--- config.mk ---
export PLATFORM = ihp-sg13g2
export DESIGN_NAME = gpio_ctrl_flat
export DESIGN_NICKNAME = d
export VERILOG_FILES = /design/src/rtl/gpio_ctrl_pkg.sv /design/src/rtl/gpio_ctrl_if.sv /design/src/rtl/gpio_ctrl_debounce.sv /design/src/rtl/gpio_ctrl.sv /design/src/flat_wrapper.sv
export SDC_FILE = /design/constraint.sdc
export NUM_CORES = 1
export LEC_CHECK = 0
export BUFFER_PORTS_ARGS = -buffer_cell sg13g2_buf_2
export CAP_MARGIN = 20
export CORE_MARGIN = 20
export CORE_UTILIZATION = 53
export CTS_BUF_LIST = sg13g2_buf_2
export DETAILED_ROUTE_END_ITERATION = 12
export MAX_ROUTING_LAYER = Metal4
export PLACE_DENSITY = 0.85
export SYNTH_ARGS = -nofsm -noshare
export SYNTH_HDL_FRONTEND = slang
export SYNTH_SLANG_ARGS = --single-unit
--- constraint.sdc ---
create_clock -name clk -period 0.8 [get_ports clk]
set_clock_uncertainty 0.1 [all_clocks]
set_input_delay 0.12 -clock clk [delete_from_list [all_inputs] [get_ports clk]]
set_output_delay 0.12 -clock clk [all_outputs]
set_load 0.02 [all_outputs]
--- src/rtl/gpio_ctrl_pkg.sv ---
`default_nettype none
// +----------------------------------------------------------------------+
// | gpio_ctrl_pkg : register map and bus FSM encoding for gpio_ctrl      |
// | Revision      : 1.0                                                  |
// +----------------------------------------------------------------------+
package gpio_ctrl_pkg;

  typedef logic [1:0] gpio_addr_t;

  localparam gpio_addr_t GPIO_LED       = 2'd0;
  localparam gpio_addr_t GPIO_BTN_STATE = 2'd1;
  localparam gpio_addr_t GPIO_BTN_EVENT = 2'd2;
  localparam gpio_addr_t GPIO_IRQ_EN    = 2'd3;

  localparam logic [0:0] ST_IDLE = 1'b0;
  localparam logic [0:0] ST_ACK  = 1'b1;

endpackage
`default_nettype wire

--- src/rtl/gpio_ctrl_if.sv ---
`default_nettype none
// +----------------------------------------------------------------------+
// | gpio_ctrl_if : req/ready register bus between CPU and gpio_ctrl      |
// | Revision     : 1.0                                                   |
// +----------------------------------------------------------------------+
interface gpio_ctrl_if;
  import gpio_ctrl_pkg::*;

  logic        req;
  logic        we;
  gpio_addr_t  addr;
  logic [31:0] wdata;
  logic [31:0] rdata;
  logic        ready;

  modport master (output req, we, addr, wdata, input rdata, ready);
  modport slave  (input req, we, addr, wdata, output rdata, ready);

endinterface
`default_nettype wire

--- src/rtl/gpio_ctrl_debounce.sv ---
`default_nettype none
// +----------------------------------------------------------------------+
// | debounce : 2-flop synchroniser plus counter debouncer, one bit       |
// | Revision : 1.0                                                       |
// +----------------------------------------------------------------------+
module debounce #(
  parameter int DEBOUNCE_CYCLES = 4
) (
  input  wire logic clk,
  input  wire logic rst_n,
  input  wire logic i_btn,
  output logic      o_stable,
  output logic      o_rise
);

  logic [1:0] r_sync;
  logic       r_stable;
  logic [7:0] r_cnt;
  logic       w_diff;
  logic       w_accept;

  assign w_diff   = (r_sync[1] != r_stable);
  assign w_accept = w_diff && (r_cnt == 8'(DEBOUNCE_CYCLES - 1));

  always_ff @(posedge clk or negedge rst_n) begin
    if (!rst_n) begin
      r_sync   <= '0;
      r_stable <= 1'b0;
      r_cnt    <= '0;
    end else begin
      r_sync <= {r_sync[0], i_btn};
      if (w_accept) begin
        r_stable <= r_sync[1];
        r_cnt    <= '0;
      end else if (w_diff) begin
        r_cnt <= r_cnt + 8'd1;
      end else begin
        r_cnt <= '0;
      end
    end
  end

  // Pulse is combinational so the event register sets on the same edge as stable
  assign o_stable = r_stable;
  assign o_rise   = w_accept & r_sync[1];

endmodule
`default_nettype wire

--- src/rtl/gpio_ctrl.sv ---
`default_nettype none
// +----------------------------------------------------------------------+
// | gpio_ctrl : LED / push-button controller with W1C events and irq     |
// | Revision  : 1.0                                                      |
// +----------------------------------------------------------------------+
module gpio_ctrl
  import gpio_ctrl_pkg::*;
#(
  parameter int DEBOUNCE_CYCLES = 4,
  parameter int LED_W           = 9,
  parameter int BTN_W           = 8
) (
  input  wire logic             clk,
  input  wire logic             rst_n,
  gpio_ctrl_if.slave            bus,
  output logic [LED_W-1:0]      leds,
  input  wire logic [BTN_W-1:0] buttons,
  output logic                  irq
);

  logic [0:0]       r_state;
  logic [LED_W-1:0] r_led;
  logic [BTN_W-1:0] r_evt;
  logic [BTN_W-1:0] r_irq_en;

  logic [BTN_W-1:0] w_stable;
  logic [BTN_W-1:0] w_rise;
  logic [BTN_W-1:0] w_clr;
  logic             w_ack;
  logic             w_wr;
  logic [31:0]      w_rdata;

  for (genvar gi = 0; gi < BTN_W; gi++) begin : g_btn
    debounce #(
      .DEBOUNCE_CYCLES (DEBOUNCE_CYCLES)
    ) u_debounce (
      .clk      (clk),
      .rst_n    (rst_n),
      .i_btn    (buttons[gi]),
      .o_stable (w_stable[gi]),
      .o_rise   (w_rise[gi])
    );
  end

  assign w_ack = (r_state == ST_ACK);
  assign w_wr  = w_ack & bus.we;
  assign w_clr = (w_wr && bus.addr == GPIO_BTN_EVENT) ? bus.wdata[BTN_W-1:0] : '0;

  // ACK always lasts one cycle regardless of req, so a dropped req cannot abort it
  always_ff @(posedge clk or negedge rst_n) begin
    if (!rst_n) begin
      r_state <= ST_IDLE;
    end else begin
      case (r_state)
        ST_IDLE: if (bus.req) r_state <= ST_ACK;
        default: r_state <= ST_IDLE;
      endcase
    end
  end

  always_ff @(posedge clk or negedge rst_n) begin
    if (!rst_n) begin
      r_led    <= '0;
      r_irq_en <= '0;
      r_evt    <= '0;
    end else begin
      if (w_wr && bus.addr == GPIO_LED)    r_led    <= bus.wdata[LED_W-1:0];
      if (w_wr && bus.addr == GPIO_IRQ_EN) r_irq_en <= bus.wdata[BTN_W-1:0];
      // A rise arriving with a clear of the same bit keeps the bit set
      r_evt <= (r_evt & ~w_clr) | w_rise;
    end
  end

  always_comb begin
    w_rdata = '0;
    if (w_ack) begin
      case (bus.addr)
        GPIO_LED:       w_rdata[LED_W-1:0] = r_led;
        GPIO_BTN_STATE: w_rdata[BTN_W-1:0] = w_stable;
        GPIO_BTN_EVENT: w_rdata[BTN_W-1:0] = r_evt;
        default:        w_rdata[BTN_W-1:0] = r_irq_en;
      endcase
    end
  end

  assign bus.ready = w_ack;
  assign bus.rdata = w_rdata;
  assign leds      = r_led;
  assign irq       = |(r_evt & r_irq_en);

endmodule
`default_nettype wire

--- src/flat_wrapper.sv ---
// flat-port wrapper written by rule: the top's interface ports become plain ports
module gpio_ctrl_flat import gpio_ctrl_pkg::*;
#(
  parameter int DEBOUNCE_CYCLES = 4,
  parameter int LED_W           = 9,
  parameter int BTN_W           = 8
)
  (clk, rst_n, leds, buttons, irq, bus_req, bus_we, bus_addr, bus_wdata, bus_rdata, bus_ready);
  gpio_ctrl_if bus_i ();
  input  wire logic clk;
  input  wire logic rst_n;
  output logic [LED_W-1:0] leds;
  input  wire logic [BTN_W-1:0] buttons;
  output logic irq;
  input wire logic [$bits(bus_i.req)-1:0] bus_req;
  input wire logic [$bits(bus_i.we)-1:0] bus_we;
  input wire logic [$bits(bus_i.addr)-1:0] bus_addr;
  input wire logic [$bits(bus_i.wdata)-1:0] bus_wdata;
  output wire logic [$bits(bus_i.rdata)-1:0] bus_rdata;
  output wire logic [$bits(bus_i.ready)-1:0] bus_ready;
  assign bus_i.req = bus_req;
  assign bus_i.we = bus_we;
  assign bus_i.addr = bus_addr;
  assign bus_i.wdata = bus_wdata;
  assign bus_rdata = bus_i.rdata;
  assign bus_ready = bus_i.ready;
  gpio_ctrl #(.DEBOUNCE_CYCLES(DEBOUNCE_CYCLES), .LED_W(LED_W), .BTN_W(BTN_W)) u_core (.clk(clk), .rst_n(rst_n), .bus(bus_i), .leds(leds), .buttons(buttons), .irq(irq));
endmodule
---- After elaboration in Yosys (flattened, before gate mapping) ----
Cells that the tools add are included.
storage, ports and cells
  bits in registers ....................... 114
  input port bits ......................... 46
  logic and storage cells ................. 103
operators by class
  add/sub/neg operators ................... 8
  equality and inequality tests ........... 19
  muxes and demuxes ....................... 22
  bitwise gates (word level) .............. 13
  reduce and logical (&&, ||, !) cells .... 13
operator list
  kind                   number
  $mux W8                17
  $add A8 B1 Y8 const B  8
  $eq A8 B2 Y1 const B   8
  $pmux W8 S3            1
  $and A8 B8 Y8          2
  $logic_and A1 B1 Y1    11
  $and A1 B1 Y1          9
  $mux W9                1
  $ne A1 B1 Y1           8
  $not A8 Y8             1
  $or A8 B8 Y8           1
  $reduce_or A8 Y1       1
  $eq A2 B2 Y1 const B   2
  $mux W1                3
  $eq A2 B1 Y1 const B   1
  $logic_not A2 Y1       1

---- Depth between registers and ports, before layout ----
Gate-level depths: netlist of the first run.
  depth after elaboration ................. 6
  mapped depth ............................ 6
  depth with buffers taken out ............ 3

---- Cells and area by module ----
From an unflattened synthesis of the first run, not the netlist that was laid out.
second synthesis, totals
  cell total of the unflattened synthesis .. 516
  area total of the unflattened synthesis .. 10124.2 sq um
modules (own cells, without submodules)
  module     instances  cells each  area an instance (sq um)
  debounce   8          49          941.7
  gpio_ctrl  1          124         2590.8

---- Worst setup path before layout of the first run ----
No wires, ideal clock.
  kind .................................... reg-to-reg
  from .................................... reg u_core.g_btn[6].u_debounce.r_cnt[4]
  to ...................................... reg u_core.g_btn[6].u_debounce.r_stable
  setup time .............................. 0.122 ns
  arrival time ............................ 0.705 ns
  required time ........................... 0.578 ns
  slack ................................... -0.127 ns
  stages on the path, launching flop included .. 4
  path buffers ............................ 0
  period minus slack after synthesis ...... 0.927 ns
  cells stage by stage .................... dfrbpq_1 or4_1 nor3_1 mux2_1
between the ends
  cells in the longest elaborated chain, start to end .. 2
RTL lines
  element                   RTL line                  RTL
  start: declaration        gpio_ctrl_debounce.sv:18  logic [7:0] r_cnt;
  start signal: assignment  gpio_ctrl_debounce.sv:36  r_cnt <= r_cnt + 8'd1;
  $eq A8 B2 Y1              gpio_ctrl_debounce.sv:23  assign w_accept = w_diff && (r_cnt == 8'(DEBOUNCE_CYCLES - 1));
  $logic_and A1 B1 Y1       gpio_ctrl_debounce.sv:23
  end signal: assignment    gpio_ctrl_debounce.sv:33  r_stable <= r_sync[1];
  end: declaration          gpio_ctrl_debounce.sv:17  logic r_stable;
Every way passes these cells.
A chain may end at the register's enable or synchronous reset.

---- Final worst setup path of the first run ----
  from .................................... reg u_core.r_evt[6]
  to ...................................... out bus_rdata[6]
between the ends
  cells in the longest elaborated chain, start to end .. 2
RTL lines
  element                   RTL line            RTL
  start: declaration        gpio_ctrl.sv:23     logic [BTN_W-1:0] r_evt;
  start signal: assignment  gpio_ctrl.sv:70     r_evt <= (r_evt & ~w_clr) | w_rise;
  $pmux W8 S3               gpio_ctrl.sv:77     case (bus.addr)
  $mux W9                   gpio_ctrl.sv:76     if (w_ack) begin
  end: declaration          flat_wrapper.sv:19  output wire logic [$bits(bus_i.rdata)-1:0] bus_rdata;
Every way passes these cells.

==> impl_metrics.env, run 1 <==
export IMPL_cp_top_family="flip-flops"
export IMPL_pwr_share_comb=0.282
export IMPL_stdcell_count=858
export IMPL_wl_per_cell_um=28.6
export IMPL_synth_top_area_share=0.544
export IMPL_clock_sinks=114
export IMPL_tightest_slew_ps=194
export IMPL_vias_per_cell=6.25
export IMPL_cellLeakagePower_nw=423
export IMPL_crit_chain="buf_1, mux4_1, and2_2, buf_8"
export IMPL_synthTopCellsByArea="dfrbpq_1 54%, mux2_1 3.7%, xnor2_1 3.3%"
export IMPL_die_height_um=179
export IMPL_min_from="bus_addr[1]"
export IMPL_grt_antenna_before_repair=0
export IMPL_finalSetupViolations=123
export IMPL_start_kind="register"
export IMPL_cts_root_buf="buf_2"
export IMPL_r2r_start="u_core.bus.ready"
export IMPL_htree_num_levels=5
export IMPL_grt_overflow_total=0
export IMPL_utilization=0.761
export IMPL_violations="max-fanout violations, negative setup slack"
export IMPL_finalCriticalPeriod_ps=1340
export IMPL_slowest_stage="dfrbpq_2"
export IMPL_min_to="u_core.r_irq_en[1]"
export IMPL_p_sw_frac=0.252
export IMPL_numCtsBuffers=49
export IMPL_synth_top_cell_by_area="dfrbpq_1"
export IMPL_cp_required_ps=580
export IMPL_synth_cell_area_um2=10300
export IMPL_clock_path_buffers=3
export IMPL_holdPathStages=5
export IMPL_setup_ws_ps=-536
export IMPL_cts_tree="done"
export IMPL_fin_tns_setup_ps=-15560
export IMPL_grt_max_degree=17
export IMPL_start_util=0.544
export IMPL_synth_commonest_cells="114 x dfrbpq_1, 41 x nor2_1, 35 x nand2b_1, 34 x inv_1, 31 x and2_1"
export IMPL_grt_pass1_vias=5135
export IMPL_first_pass_iters=4
export IMPL_syn2layout_area_growth_pct=39.9
export IMPL_hold_viol=0
export IMPL_diodes=0
export IMPL_synth_distinct_cells=32
export IMPL_synth_seq_cells=114
export IMPL_synth_warnings=1
export IMPL_clk_latency_ps=420
export IMPL_rsz0062_at_grt="true"
export IMPL_fp_row_count=36
export IMPL_wl_metal4_mm=1.99
export IMPL_cpPeakStageDelay_ps=200
export IMPL_grt_first_pass_wirelength_mm=34.8
export IMPL_coreArea_um2=18900
export IMPL_tap_cells=0
export IMPL_fp_dieW_um=179
export IMPL_initialDrtViolationCount=302
export IMPL_slew_viol_final=0
export IMPL_dp_slack_ps=-193
export IMPL_cap_violations=0
export IMPL_p_int_w=0.0135
export IMPL_reg2reg_to="u_core.r_irq_en[6]"
export IMPL_synth_most_common_cell="dfrbpq_1"
export IMPL_synthCells=539
export IMPL_drc=0
export IMPL_gp_congestion=0.622
export IMPL_slew_headroom=0.923
export IMPL_critPathKind="register to output port"
export IMPL_drv_fanout=1
export IMPL_fmax_mhz=749
export IMPL_drive_gt1_frac=0.389
export IMPL_synth_seq_area_share=0.544
export IMPL_arrival_ps=1120
export IMPL_floorplan_io_pins=89
export IMPL_clk_pin_slew_ps=60
export IMPL_p_switching_w=0.00453
export IMPL_die_area_um2=32100
export IMPL_dp_cells=721
export IMPL_ant_nets=0
export IMPL_syn_area_per_cell_um2=19.1
export IMPL_status="finished, violations left"
export IMPL_wl_mm=24.5
export IMPL_reg2reg_slack_ps=-290
export IMPL_cp_end_kind="output port"
export IMPL_worst_r2r_path_depth=5
export IMPL_fin_crit_sh=1.67
export IMPL_grt_total_usage=0.131
export IMPL_metal2_length_mm=13.9
export IMPL_nNetsFinal=891
export IMPL_dp_hpwl_mm=14.6
export IMPL_route_vias_total=5359
export IMPL_clkPwrFrac=0.163
export IMPL_p_seq_frac=0.556
export IMPL_synth_main_ff_cell="dfrbpq_1"
export IMPL_p_per_area_nw_per_um2=1250
export IMPL_io_buffers=42
export IMPL_wl_metal3_mm=8.67
export IMPL_fin_hold_ws_ps=60.0
export IMPL_cp_max_fo=3
export IMPL_ir_drop_mv=14.5
export IMPL_hold_path_class="input port to register"
export IMPL_crit_buf_inv=2
-- layout make-up --
| class | instances | area [µm²] |
|---|---|---|
| Fill cell | 698 | 4510 |
| Sequential cell | 114 | 5730 |
| Clock inverter | 14 | 76.2 |
| Clock buffer | 50 | 454 |
| Inverter | 34 | 185 |
| Multi-Input combinational cell | 334 | 4230 |
| Tie cell | 23 | 167 |
| Timing Repair Buffer | 289 | 3530 |
-- layer usage --
metal | global-route usage | vias to the layer above | share of wire
Metal1 | - | 2548 | -
Metal2 | 0.263 | 2519 | 0.57
Metal3 | 0.126 | 292 | 0.35
Metal4 | 0.00442 | 0 | 0.081
Metal5 | - | - | 0
-- registers in the layout (all words and copies together) (netlist names) --
name / cells
u_core.r_irq_en: 8
u_core.g_btn.u_debounce.r_cnt: 64
u_core.r_evt: 8
u_core.g_btn.u_debounce.o_stable: 8
u_core.bus.ready: 1
u_core.leds: 9
u_core.g_btn.u_debounce.r_sync: 16
-- power groups by stage --
stage	Sequential (W)	Combinational (W)	Clock (W)
after global routing	0.0101	0.00539	0.00322
after detailed placement	0.00985	0.00325	0
after global placement	0.00979	0.00306	0
after CTS	0.00985	0.00415	0.00284
final	0.0100	0.00507	0.00293
after floorplan	0.00976	0.00225	0
-- worst max-delay path by stage --
stage / from / endpoint / cells after the start / slack, ps
2_1_floorplan: u_core.g_btn[1].u_debounce.r_cnt[4] / u_core.g_btn[1].u_debounce.o_stable / 4 / -70
3_3_place_gp: bus_addr[0] / u_core.leds[0] / 6 / -150
3_5_place_dp: rst_n / u_core.g_btn[5].u_debounce.r_cnt[7] / 4 / -190
4_1_cts: u_core.r_irq_en[6] / bus_rdata[6] / 4 / -510
5_1_grt: u_core.r_evt[6] / bus_rdata[6] / 4 / -650
6_report: u_core.r_evt[6] / bus_rdata[6] / 4 / -540
-- tightest hold or removal path, stage by stage --
cell and delay (ps):
buf_2 120, nand4_1 100, buf_1 80, buf_2 80
o21ai_1 60
-- cell families after synthesis --
| family | share of synthesized area |
|---|---|
| AND/OR/NAND/NOR | 0.207 |
| flip-flops | 0.544 |
| buffers and inverters | 0.0763 |
| AO/OA/AOI/OAI | 0.0519 |
| XOR/XNOR | 0.0537 |
| multiplexers | 0.0668 |
| other | 0.000707 |
-- placed cells by master, fill, tap and decap left out, types with 6 or more instances in the layout --
cell           count
nor2_1            23
inv_1             48
xnor2_1           23
mux4_1             8
tielo             23
and2_2            13
nand2b_2          14
and3_1            12
buf_2            114
mux2_1            21
buf_4              6
nand3_1           15
nor4_2             7
nor2_2            19
xor2_1            15
dfrbpq_2          78
nand2b_1          21
o21ai_1           19
dlygate4sd3_1     26
a221oi_1          20
and2_1            18
nor3_2            12
nor2b_1            9
dfrbpq_1          36
buf_1            135
and4_2             7
buf_8             54
nand4_1           29
-- what timing repair did --
item | 4_1_cts | 5_1_grt
hold endpoints to repair | 44 | 15
pin swaps | 57 | 58
resized for setup | 129 | 98
setup endpoints to repair | 113 | 129
setup buffers | 28 | 28
cloned | 0 | 0
hold buffers | 25 | 2
-- stage by stage --
stage	area, µm²	power, W
6_report	14400	0.0180
5_1_grt	14400	0.0187
4_1_cts	13700	0.0168
3_5_place_dp	11900	0.0131
3_3_place_gp	11900	0.0128
2_1_floorplan	10700	0.0120
No activity file was read; power rests on OpenSTA's default activity.
==> inputs of run 2 (changes only) <==
--- a/config.mk
+++ b/config.mk
@@ -7,12 +7,12 @@
 export LEC_CHECK = 0
 export BUFFER_PORTS_ARGS = -buffer_cell sg13g2_buf_2
 export CAP_MARGIN = 20
-export CORE_MARGIN = 20
 export CORE_UTILIZATION = 53
 export CTS_BUF_LIST = sg13g2_buf_2
 export DETAILED_ROUTE_END_ITERATION = 12
 export MAX_ROUTING_LAYER = Metal4
-export PLACE_DENSITY = 0.85
+export PLACE_DENSITY_LB_ADDON = 0.25
+export SETUP_SLACK_MARGIN = 0.5
 export SYNTH_ARGS = -nofsm -noshare
 export SYNTH_HDL_FRONTEND = slang
 export SYNTH_SLANG_ARGS = --single-unit
==> run 2 against run 1 <==
The flow finishes with violations (negative hold slack, max-fanout violations, negative setup slack). Cell area decreased by 2.6%. Via count decreased by 9.5%. Power decreased by 3.3%. Wire length decreased by 20%. Critical endpoint is now irq. Largest cell class unchanged.
==> impl_metrics.env, run 2 (synthesized netlist as in run 1, its figures left out) <==
export IMPL_fin_hold_ws_ps=-284
export IMPL_ff_latch_area_um2=5710
export IMPL_fp_row_count=36
export IMPL_cpPeakStageDelay_ps=210
export IMPL_dp_hpwl_mm=13.7
export IMPL_grt_total_usage=0.119
export IMPL_violations="negative hold slack, max-fanout violations, negative setup slack"
export IMPL_slowest_stage="nand4_1"
export IMPL_p_switching_w=0.00413
export IMPL_ir_drop_mv=18.9
export IMPL_drv_fanout=1
export IMPL_tap_cells=0
export IMPL_reg2reg_slack_ps=-200
export IMPL_die_area_um2=30300
export IMPL_grt_overflow_total=0
export IMPL_finalSetupViolations=115
export IMPL_nNetsFinal=861
export IMPL_clock_sinks=114
export IMPL_gp_congestion=0.681
export IMPL_fmax_mhz=756
export IMPL_slew_viol_final=0
export IMPL_numCtsBuffers=49
export IMPL_diodes=0
export IMPL_clock_path_buffers=3
export IMPL_cts_tree="done"
export IMPL_wl_per_cell_um=23.8
export IMPL_floorplan_io_pins=89
export IMPL_drive_gt1_frac=0.393
export IMPL_clk_latency_ps=410
export IMPL_reg2reg_to="u_core.r_irq_en[5]"
export IMPL_min_from="buttons[5]"
export IMPL_hold_path_class="input port to register"
export IMPL_status="finished, violations left"
export IMPL_top_register="u_core.g_btn.u_debounce.r_cnt"
export IMPL_setup_ws_ps=-523
export IMPL_tightest_slew_ps=247
export IMPL_holdPathStages=1
export IMPL_grt_max_degree=17
export IMPL_cap_violations=0
export IMPL_die_height_um=174
export IMPL_pwr_share_comb=0.268
export IMPL_fillers=767
export IMPL_finalCriticalPeriod_ps=1320
export IMPL_final_cell_mix="127 x buf_1, 108 x buf_2, 70 x dfrbpq_2"
export IMPL_drc=0
export IMPL_cts_root_buf="buf_2"
export IMPL_arrival_ps=1100
export IMPL_rsz0062_at_grt="true"
export IMPL_r2r_start="u_core.bus.ready"
export IMPL_cellLeakagePower_nw=432
export IMPL_crit_chain="a22oi_1, nand4_1, buf_2"
export IMPL_fin_area_um2=14000
export IMPL_cp_end_kind="output port"
export IMPL_slew_headroom=0.902
export IMPL_p_per_area_nw_per_um2=1240
export IMPL_first_pass_iters=5
export IMPL_multi_input_area_um2=4230
export IMPL_fp_dieW_um=174
export IMPL_clkPwrFrac=0.164
export IMPL_route_vias_total=4850
export IMPL_grt_pass1_vias=4855
export IMPL_ant_nets=0
export IMPL_cp_required_ps=580
export IMPL_cp_top_family="simple AND/OR/NAND/NOR gates"
export IMPL_dp_cells=723
export IMPL_critPathKind="register to output port"
export IMPL_placed_area_um2=12100
export IMPL_wl_mm=19.7
export IMPL_worst_r2r_path_depth=6
export IMPL_final_common_cell="buf_1"
export IMPL_start_util=0.544
export IMPL_grt_antenna_before_repair=0
export IMPL_min_to="u_core.g_btn[5].u_debounce.r_sync[0]"
export IMPL_p_sw_frac=0.237
export IMPL_syn2layout_area_growth_pct=36.3
export IMPL_fin_crit_sh=1.65
export IMPL_crit_buf_inv=1
export IMPL_grt_first_pass_wirelength_mm=30.7
export IMPL_p_int_w=0.0133
export IMPL_largest_reg_flops=64
export IMPL_stdcell_count=828
export IMPL_p_seq_frac=0.568
export IMPL_clk_pin_slew_ps=50
export IMPL_vias_per_cell=5.86
export IMPL_initialDrtViolationCount=286
export IMPL_coreArea_um2=18900
export IMPL_io_buffers=42
export IMPL_start_kind="register"
export IMPL_cp_max_fo=2
export IMPL_hold_viol=98
export IMPL_htree_num_levels=5
-- run 2: repair_timing --
item                                    in CTS  in global routing
pin swaps                                   42                 37
endpoints found under the setup margin     211                126
endpoints found under the hold margin      113                145
setup buffers                               21                 14
gates resized for setup                    125                 54
-- run 2: routing by layer --
metal / wire, µm / global-route usage / vias up / share of wire
Metal1: - / - / 2487 / -
Metal2: 10900 / 0.228 / 2191 / 0.55
Metal3: 7920 / 0.125 / 172 / 0.40
Metal4: 924 / 0.00269 / 0 / 0.047
Metal5: 0 / - / - / 0
-- run 2: cell type report --
type / instances / area share
Tie cell: 23 / 0.0119
Sequential cell: 114 / 0.408
Multi-Input combinational cell: 334 / 0.302
Inverter: 34 / 0.0132
Clock buffer: 50 / 0.0324
Timing Repair Buffer: 259 / 0.227
Clock inverter: 14 / 0.00544
-- run 2: worst max-delay path by stage --
stage | cells past startpoint | startpoint | slack (ps) | to
2_1_floorplan | 4 | u_core.g_btn[1].u_debounce.r_cnt[4] | -70 | u_core.g_btn[1].u_debounce.o_stable
3_3_place_gp | 5 | bus_addr[0] | -160 | bus_rdata[1]
3_5_place_dp | 6 | bus_addr[0] | -210 | u_core.r_irq_en[2]
4_1_cts | 3 | u_core.r_evt[5] | -500 | irq
5_1_grt | 3 | u_core.r_evt[5] | -620 | irq
6_report | 3 | u_core.r_evt[5] | -520 | irq
-- run 2: per-stage QoR --
stage / setup slack (ps) / util / TNS [ps] / power (W) / hold slack (ps)
after floorplan: -67.2 / - / -994 / 0.0121 / 52.2
after global placement: -164 / 0.639 / -6740 / 0.0129 / 84.1
after detailed placement: -209 / 0.639 / -9360 / 0.0131 / 84.2
after CTS: -500 / 0.719 / -13200 / 0.0170 / -315
after global routing: -616 / 0.742 / -20850 / 0.0182 / -354
final: -523 / 0.742 / -14710 / 0.0174 / -284
-- run 2: power groups by stage --
stage / clock [W] / combinational, W / sequential, W
CTS: 0.00285 / 0.00431 / 0.00982
floorplan: 0 / 0.00228 / 0.00980
global route: 0.00319 / 0.00503 / 0.00996
finish: 0.00285 / 0.00467 / 0.00988
global placement: 0 / 0.00307 / 0.00986
detailed placement: 0 / 0.00320 / 0.00989
==> inputs of run 3 (changes only) <==
--- a/config.mk
+++ b/config.mk
@@ -12,7 +12,7 @@
 export DETAILED_ROUTE_END_ITERATION = 12
 export MAX_ROUTING_LAYER = Metal4
 export PLACE_DENSITY_LB_ADDON = 0.25
-export SETUP_SLACK_MARGIN = 0.5
+export SETUP_SLACK_MARGIN = 0.4
 export SYNTH_ARGS = -nofsm -noshare
 export SYNTH_HDL_FRONTEND = slang
 export SYNTH_SLANG_ARGS = --single-unit
==> run 3 against run 2 <==
The flow still finishes with violations (negative hold slack, max-fanout violations, negative setup slack). Hold slack better by 73 ps. Worst setup slack worse by 5.4 ps. Maximum frequency is 0.41% lower. Utilization is 0.077 points lower. Combinational power hardly changed. Die area stayed put. First-iteration DRC count is 12% lower. Critical path type unchanged.
==> impl_metrics.env, run 3 (synthesized netlist as in run 1, its figures left out) <==
export IMPL_status="finished, violations left"
export IMPL_violations="negative hold slack, max-fanout violations, negative setup slack"
export IMPL_finalCriticalPeriod_ps=1330
export IMPL_first_pass_iters=5
export IMPL_crit_buf_inv=1
export IMPL_drv_fanout=1
export IMPL_fp_row_count=36
export IMPL_fp_dieW_um=174
export IMPL_crit_cells=3
export IMPL_utilization=0.741
export IMPL_ir_drop_mv=19.2
export IMPL_fin_hold_ws_ps=-211
export IMPL_metal2_length_mm=10.7
export IMPL_setup_ws_ps=-528
export IMPL_reg2reg_slack_ps=-200
export IMPL_slew_headroom=0.902
export IMPL_worst_r2r_path_depth=6
export IMPL_clock_path_buffers=3
export IMPL_startpoint="u_core.r_evt[5]"
export IMPL_fin_area_um2=14000
export IMPL_cpPeakStageDelay_ps=210
export IMPL_drc=0
export IMPL_grt_first_pass_wirelength_mm=30.7
export IMPL_critPathKind="register to output port"
export IMPL_placed_area_um2=12100
export IMPL_arrival_ps=1110
export IMPL_total_power_w=0.0174
export IMPL_crit_chain="a22oi_1, nand4_1, buf_2"
export IMPL_cap_violations=0
export IMPL_vias_per_cell=5.87
export IMPL_r2r_start="u_core.bus.ready"
export IMPL_p_per_area_nw_per_um2=1240
export IMPL_clkPwrFrac=0.164
export IMPL_die_height_um=174
export IMPL_cp_top_family="simple AND/OR/NAND/NOR gates"
export IMPL_grt_overflow_total=0
export IMPL_drive_gt1_frac=0.390
export IMPL_gp_congestion=0.681
export IMPL_fin_crit_sh=1.66
export IMPL_start_util=0.544
export IMPL_diodes=0
export IMPL_cellLeakagePower_nw=432
export IMPL_numCtsBuffers=49
export IMPL_dp_hpwl_mm=13.7
export IMPL_cp_end_kind="output port"
export IMPL_cp_max_fo=2
export IMPL_wl_per_cell_um=23.6
export IMPL_final_cell_mix="128 x buf_1, 108 x buf_2, 70 x dfrbpq_2"
export IMPL_start_kind="register"
export IMPL_syn2layout_area_growth_pct=36.2
export IMPL_pwr_share_comb=0.268
export IMPL_rsz0062_at_grt="true"
export IMPL_cts_root_buf="buf_2"
export IMPL_clk_pin_slew_ps=50
export IMPL_cts_tree="done"
export IMPL_hold_path_class="input port to register"
export IMPL_final_common_cell="buf_1"
export IMPL_io_buffers=42
export IMPL_coreArea_um2=18900
export IMPL_grt_antenna_before_repair=0
export IMPL_fmax_mhz=753
export IMPL_grt_max_degree=17
export IMPL_tap_cells=0
export IMPL_p_switching_w=0.00413
export IMPL_route_vias_total=4873
export IMPL_slowest_stage="nand4_1"
export IMPL_initialDrtViolationCount=253
export IMPL_grt_total_usage=0.119
export IMPL_top_register="u_core.g_btn.u_debounce.r_cnt"
export IMPL_p_sw_frac=0.237
export IMPL_ant_nets=0
export IMPL_slew_viol_final=0
export IMPL_nNetsFinal=863
export IMPL_clk_latency_ps=410
export IMPL_finalSetupViolations=115
export IMPL_min_from="bus_req"
export IMPL_p_int_w=0.0133
export IMPL_cp_required_ps=580
export IMPL_holdPathStages=2
export IMPL_htree_num_levels=5
export IMPL_wl_metal4_um=992
export IMPL_floorplan_io_pins=89
export IMPL_wl_metal3_mm=7.90
export IMPL_tightest_slew_ps=245
export IMPL_clock_sinks=114
export IMPL_hold_viol=26
export IMPL_grt_pass1_vias=4894
export IMPL_die_area_um2=30300
export IMPL_wl_mm=19.6
export IMPL_largest_reg_flops=64
export IMPL_p_seq_frac=0.568
export IMPL_hold_buffers=8
==> run 3: changes by cell type in the layout (fill, tap and decap cells not counted) <==
| cell | before | now |
|---|---|---|
| buf_1 | 127 | 128 |
| buf_16 | 4 | 3 |
| dlygate4sd3_1 | 6 | 8 |
| buf_8 | 57 | 56 |
| buf_4 | 7 | 8 |
==> run 3: worst reg2reg max path: stages, from the launching register on <==
cell and delay [ps]:
dfrbpq_2 220, buf_2 90, buf_8 70, nand4_1 110, buf_2 130, buf_8 80
o21ai_1 80
==> run 3: path summary, 6_finish.rpt <==
| kind | endpoint |
|---|---|
| max in group asynchronous | u_core.g_btn[7].u_debounce.r_sync[1] |
| hold reg to reg | u_core.g_btn[2].u_debounce.r_sync[1] |
| hold / removal | u_core.bus.ready |
| setup / recovery | irq |
| setup reg to reg | u_core.r_irq_en[0] |
| min in group asynchronous | u_core.g_btn[0].u_debounce.r_cnt[6] |
==> run 3: metal layers <==
| metal | part of all wire | GRT usage | vias up |
|---|---|---|---|
| Metal5 | 0 | - | - |
| Metal1 | - | - | 2491 |
| Metal3 | 0.40 | 0.125 | 190 |
| Metal4 | 0.051 | 0.00448 | 0 |
| Metal2 | 0.55 | 0.226 | 2192 |
==> run 3: metrics by stage <==
| step | TNS [ps] | setup WS [ps] | cells | hold WS, ps |
|---|---|---|---|---|
| 2_1_floorplan | -994 | -67.2 | 561 | 52.2 |
| 3_3_place_gp | -6740 | -164 | 723 | 84.1 |
| 3_5_place_dp | -9360 | -209 | 723 | 84.2 |
| 4_1_cts | -13200 | -500 | 816 | -228 |
| 5_1_grt | -20840 | -616 | 830 | -269 |
| 6_report | -14610 | -528 | 830 | -211 |
==> run 3: power by group through the flow <==
| stage | Sequential, W | Combinational (W) | Clock (W) |
|---|---|---|---|
| final | 0.00987 | 0.00465 | 0.00286 |
| after global routing | 0.00996 | 0.00501 | 0.00319 |
| after CTS | 0.00982 | 0.00432 | 0.00285 |
| after detailed placement | 0.00989 | 0.00320 | 0 |
| after global placement | 0.00986 | 0.00307 | 0 |
| after floorplan | 0.00980 | 0.00228 | 0 |
==> run 3: timing repair <==
action                     CTS  global route
setup endpoints to repair  119           122
gates resized for setup    121            53
pin swaps                   42            37
hold endpoints to repair    34            36
setup buffers               21            14
==> run 3: area by class of cell <==
cell class              count  area [µm²]
flip-flops and latches    114        5710
fillers                   770        4890
multi-input cells         334        4230
repair buffers            261        3160
clock buffers              50         454
inverters                  34         185
tie cells                  23         167
clock inverters            14        76.2
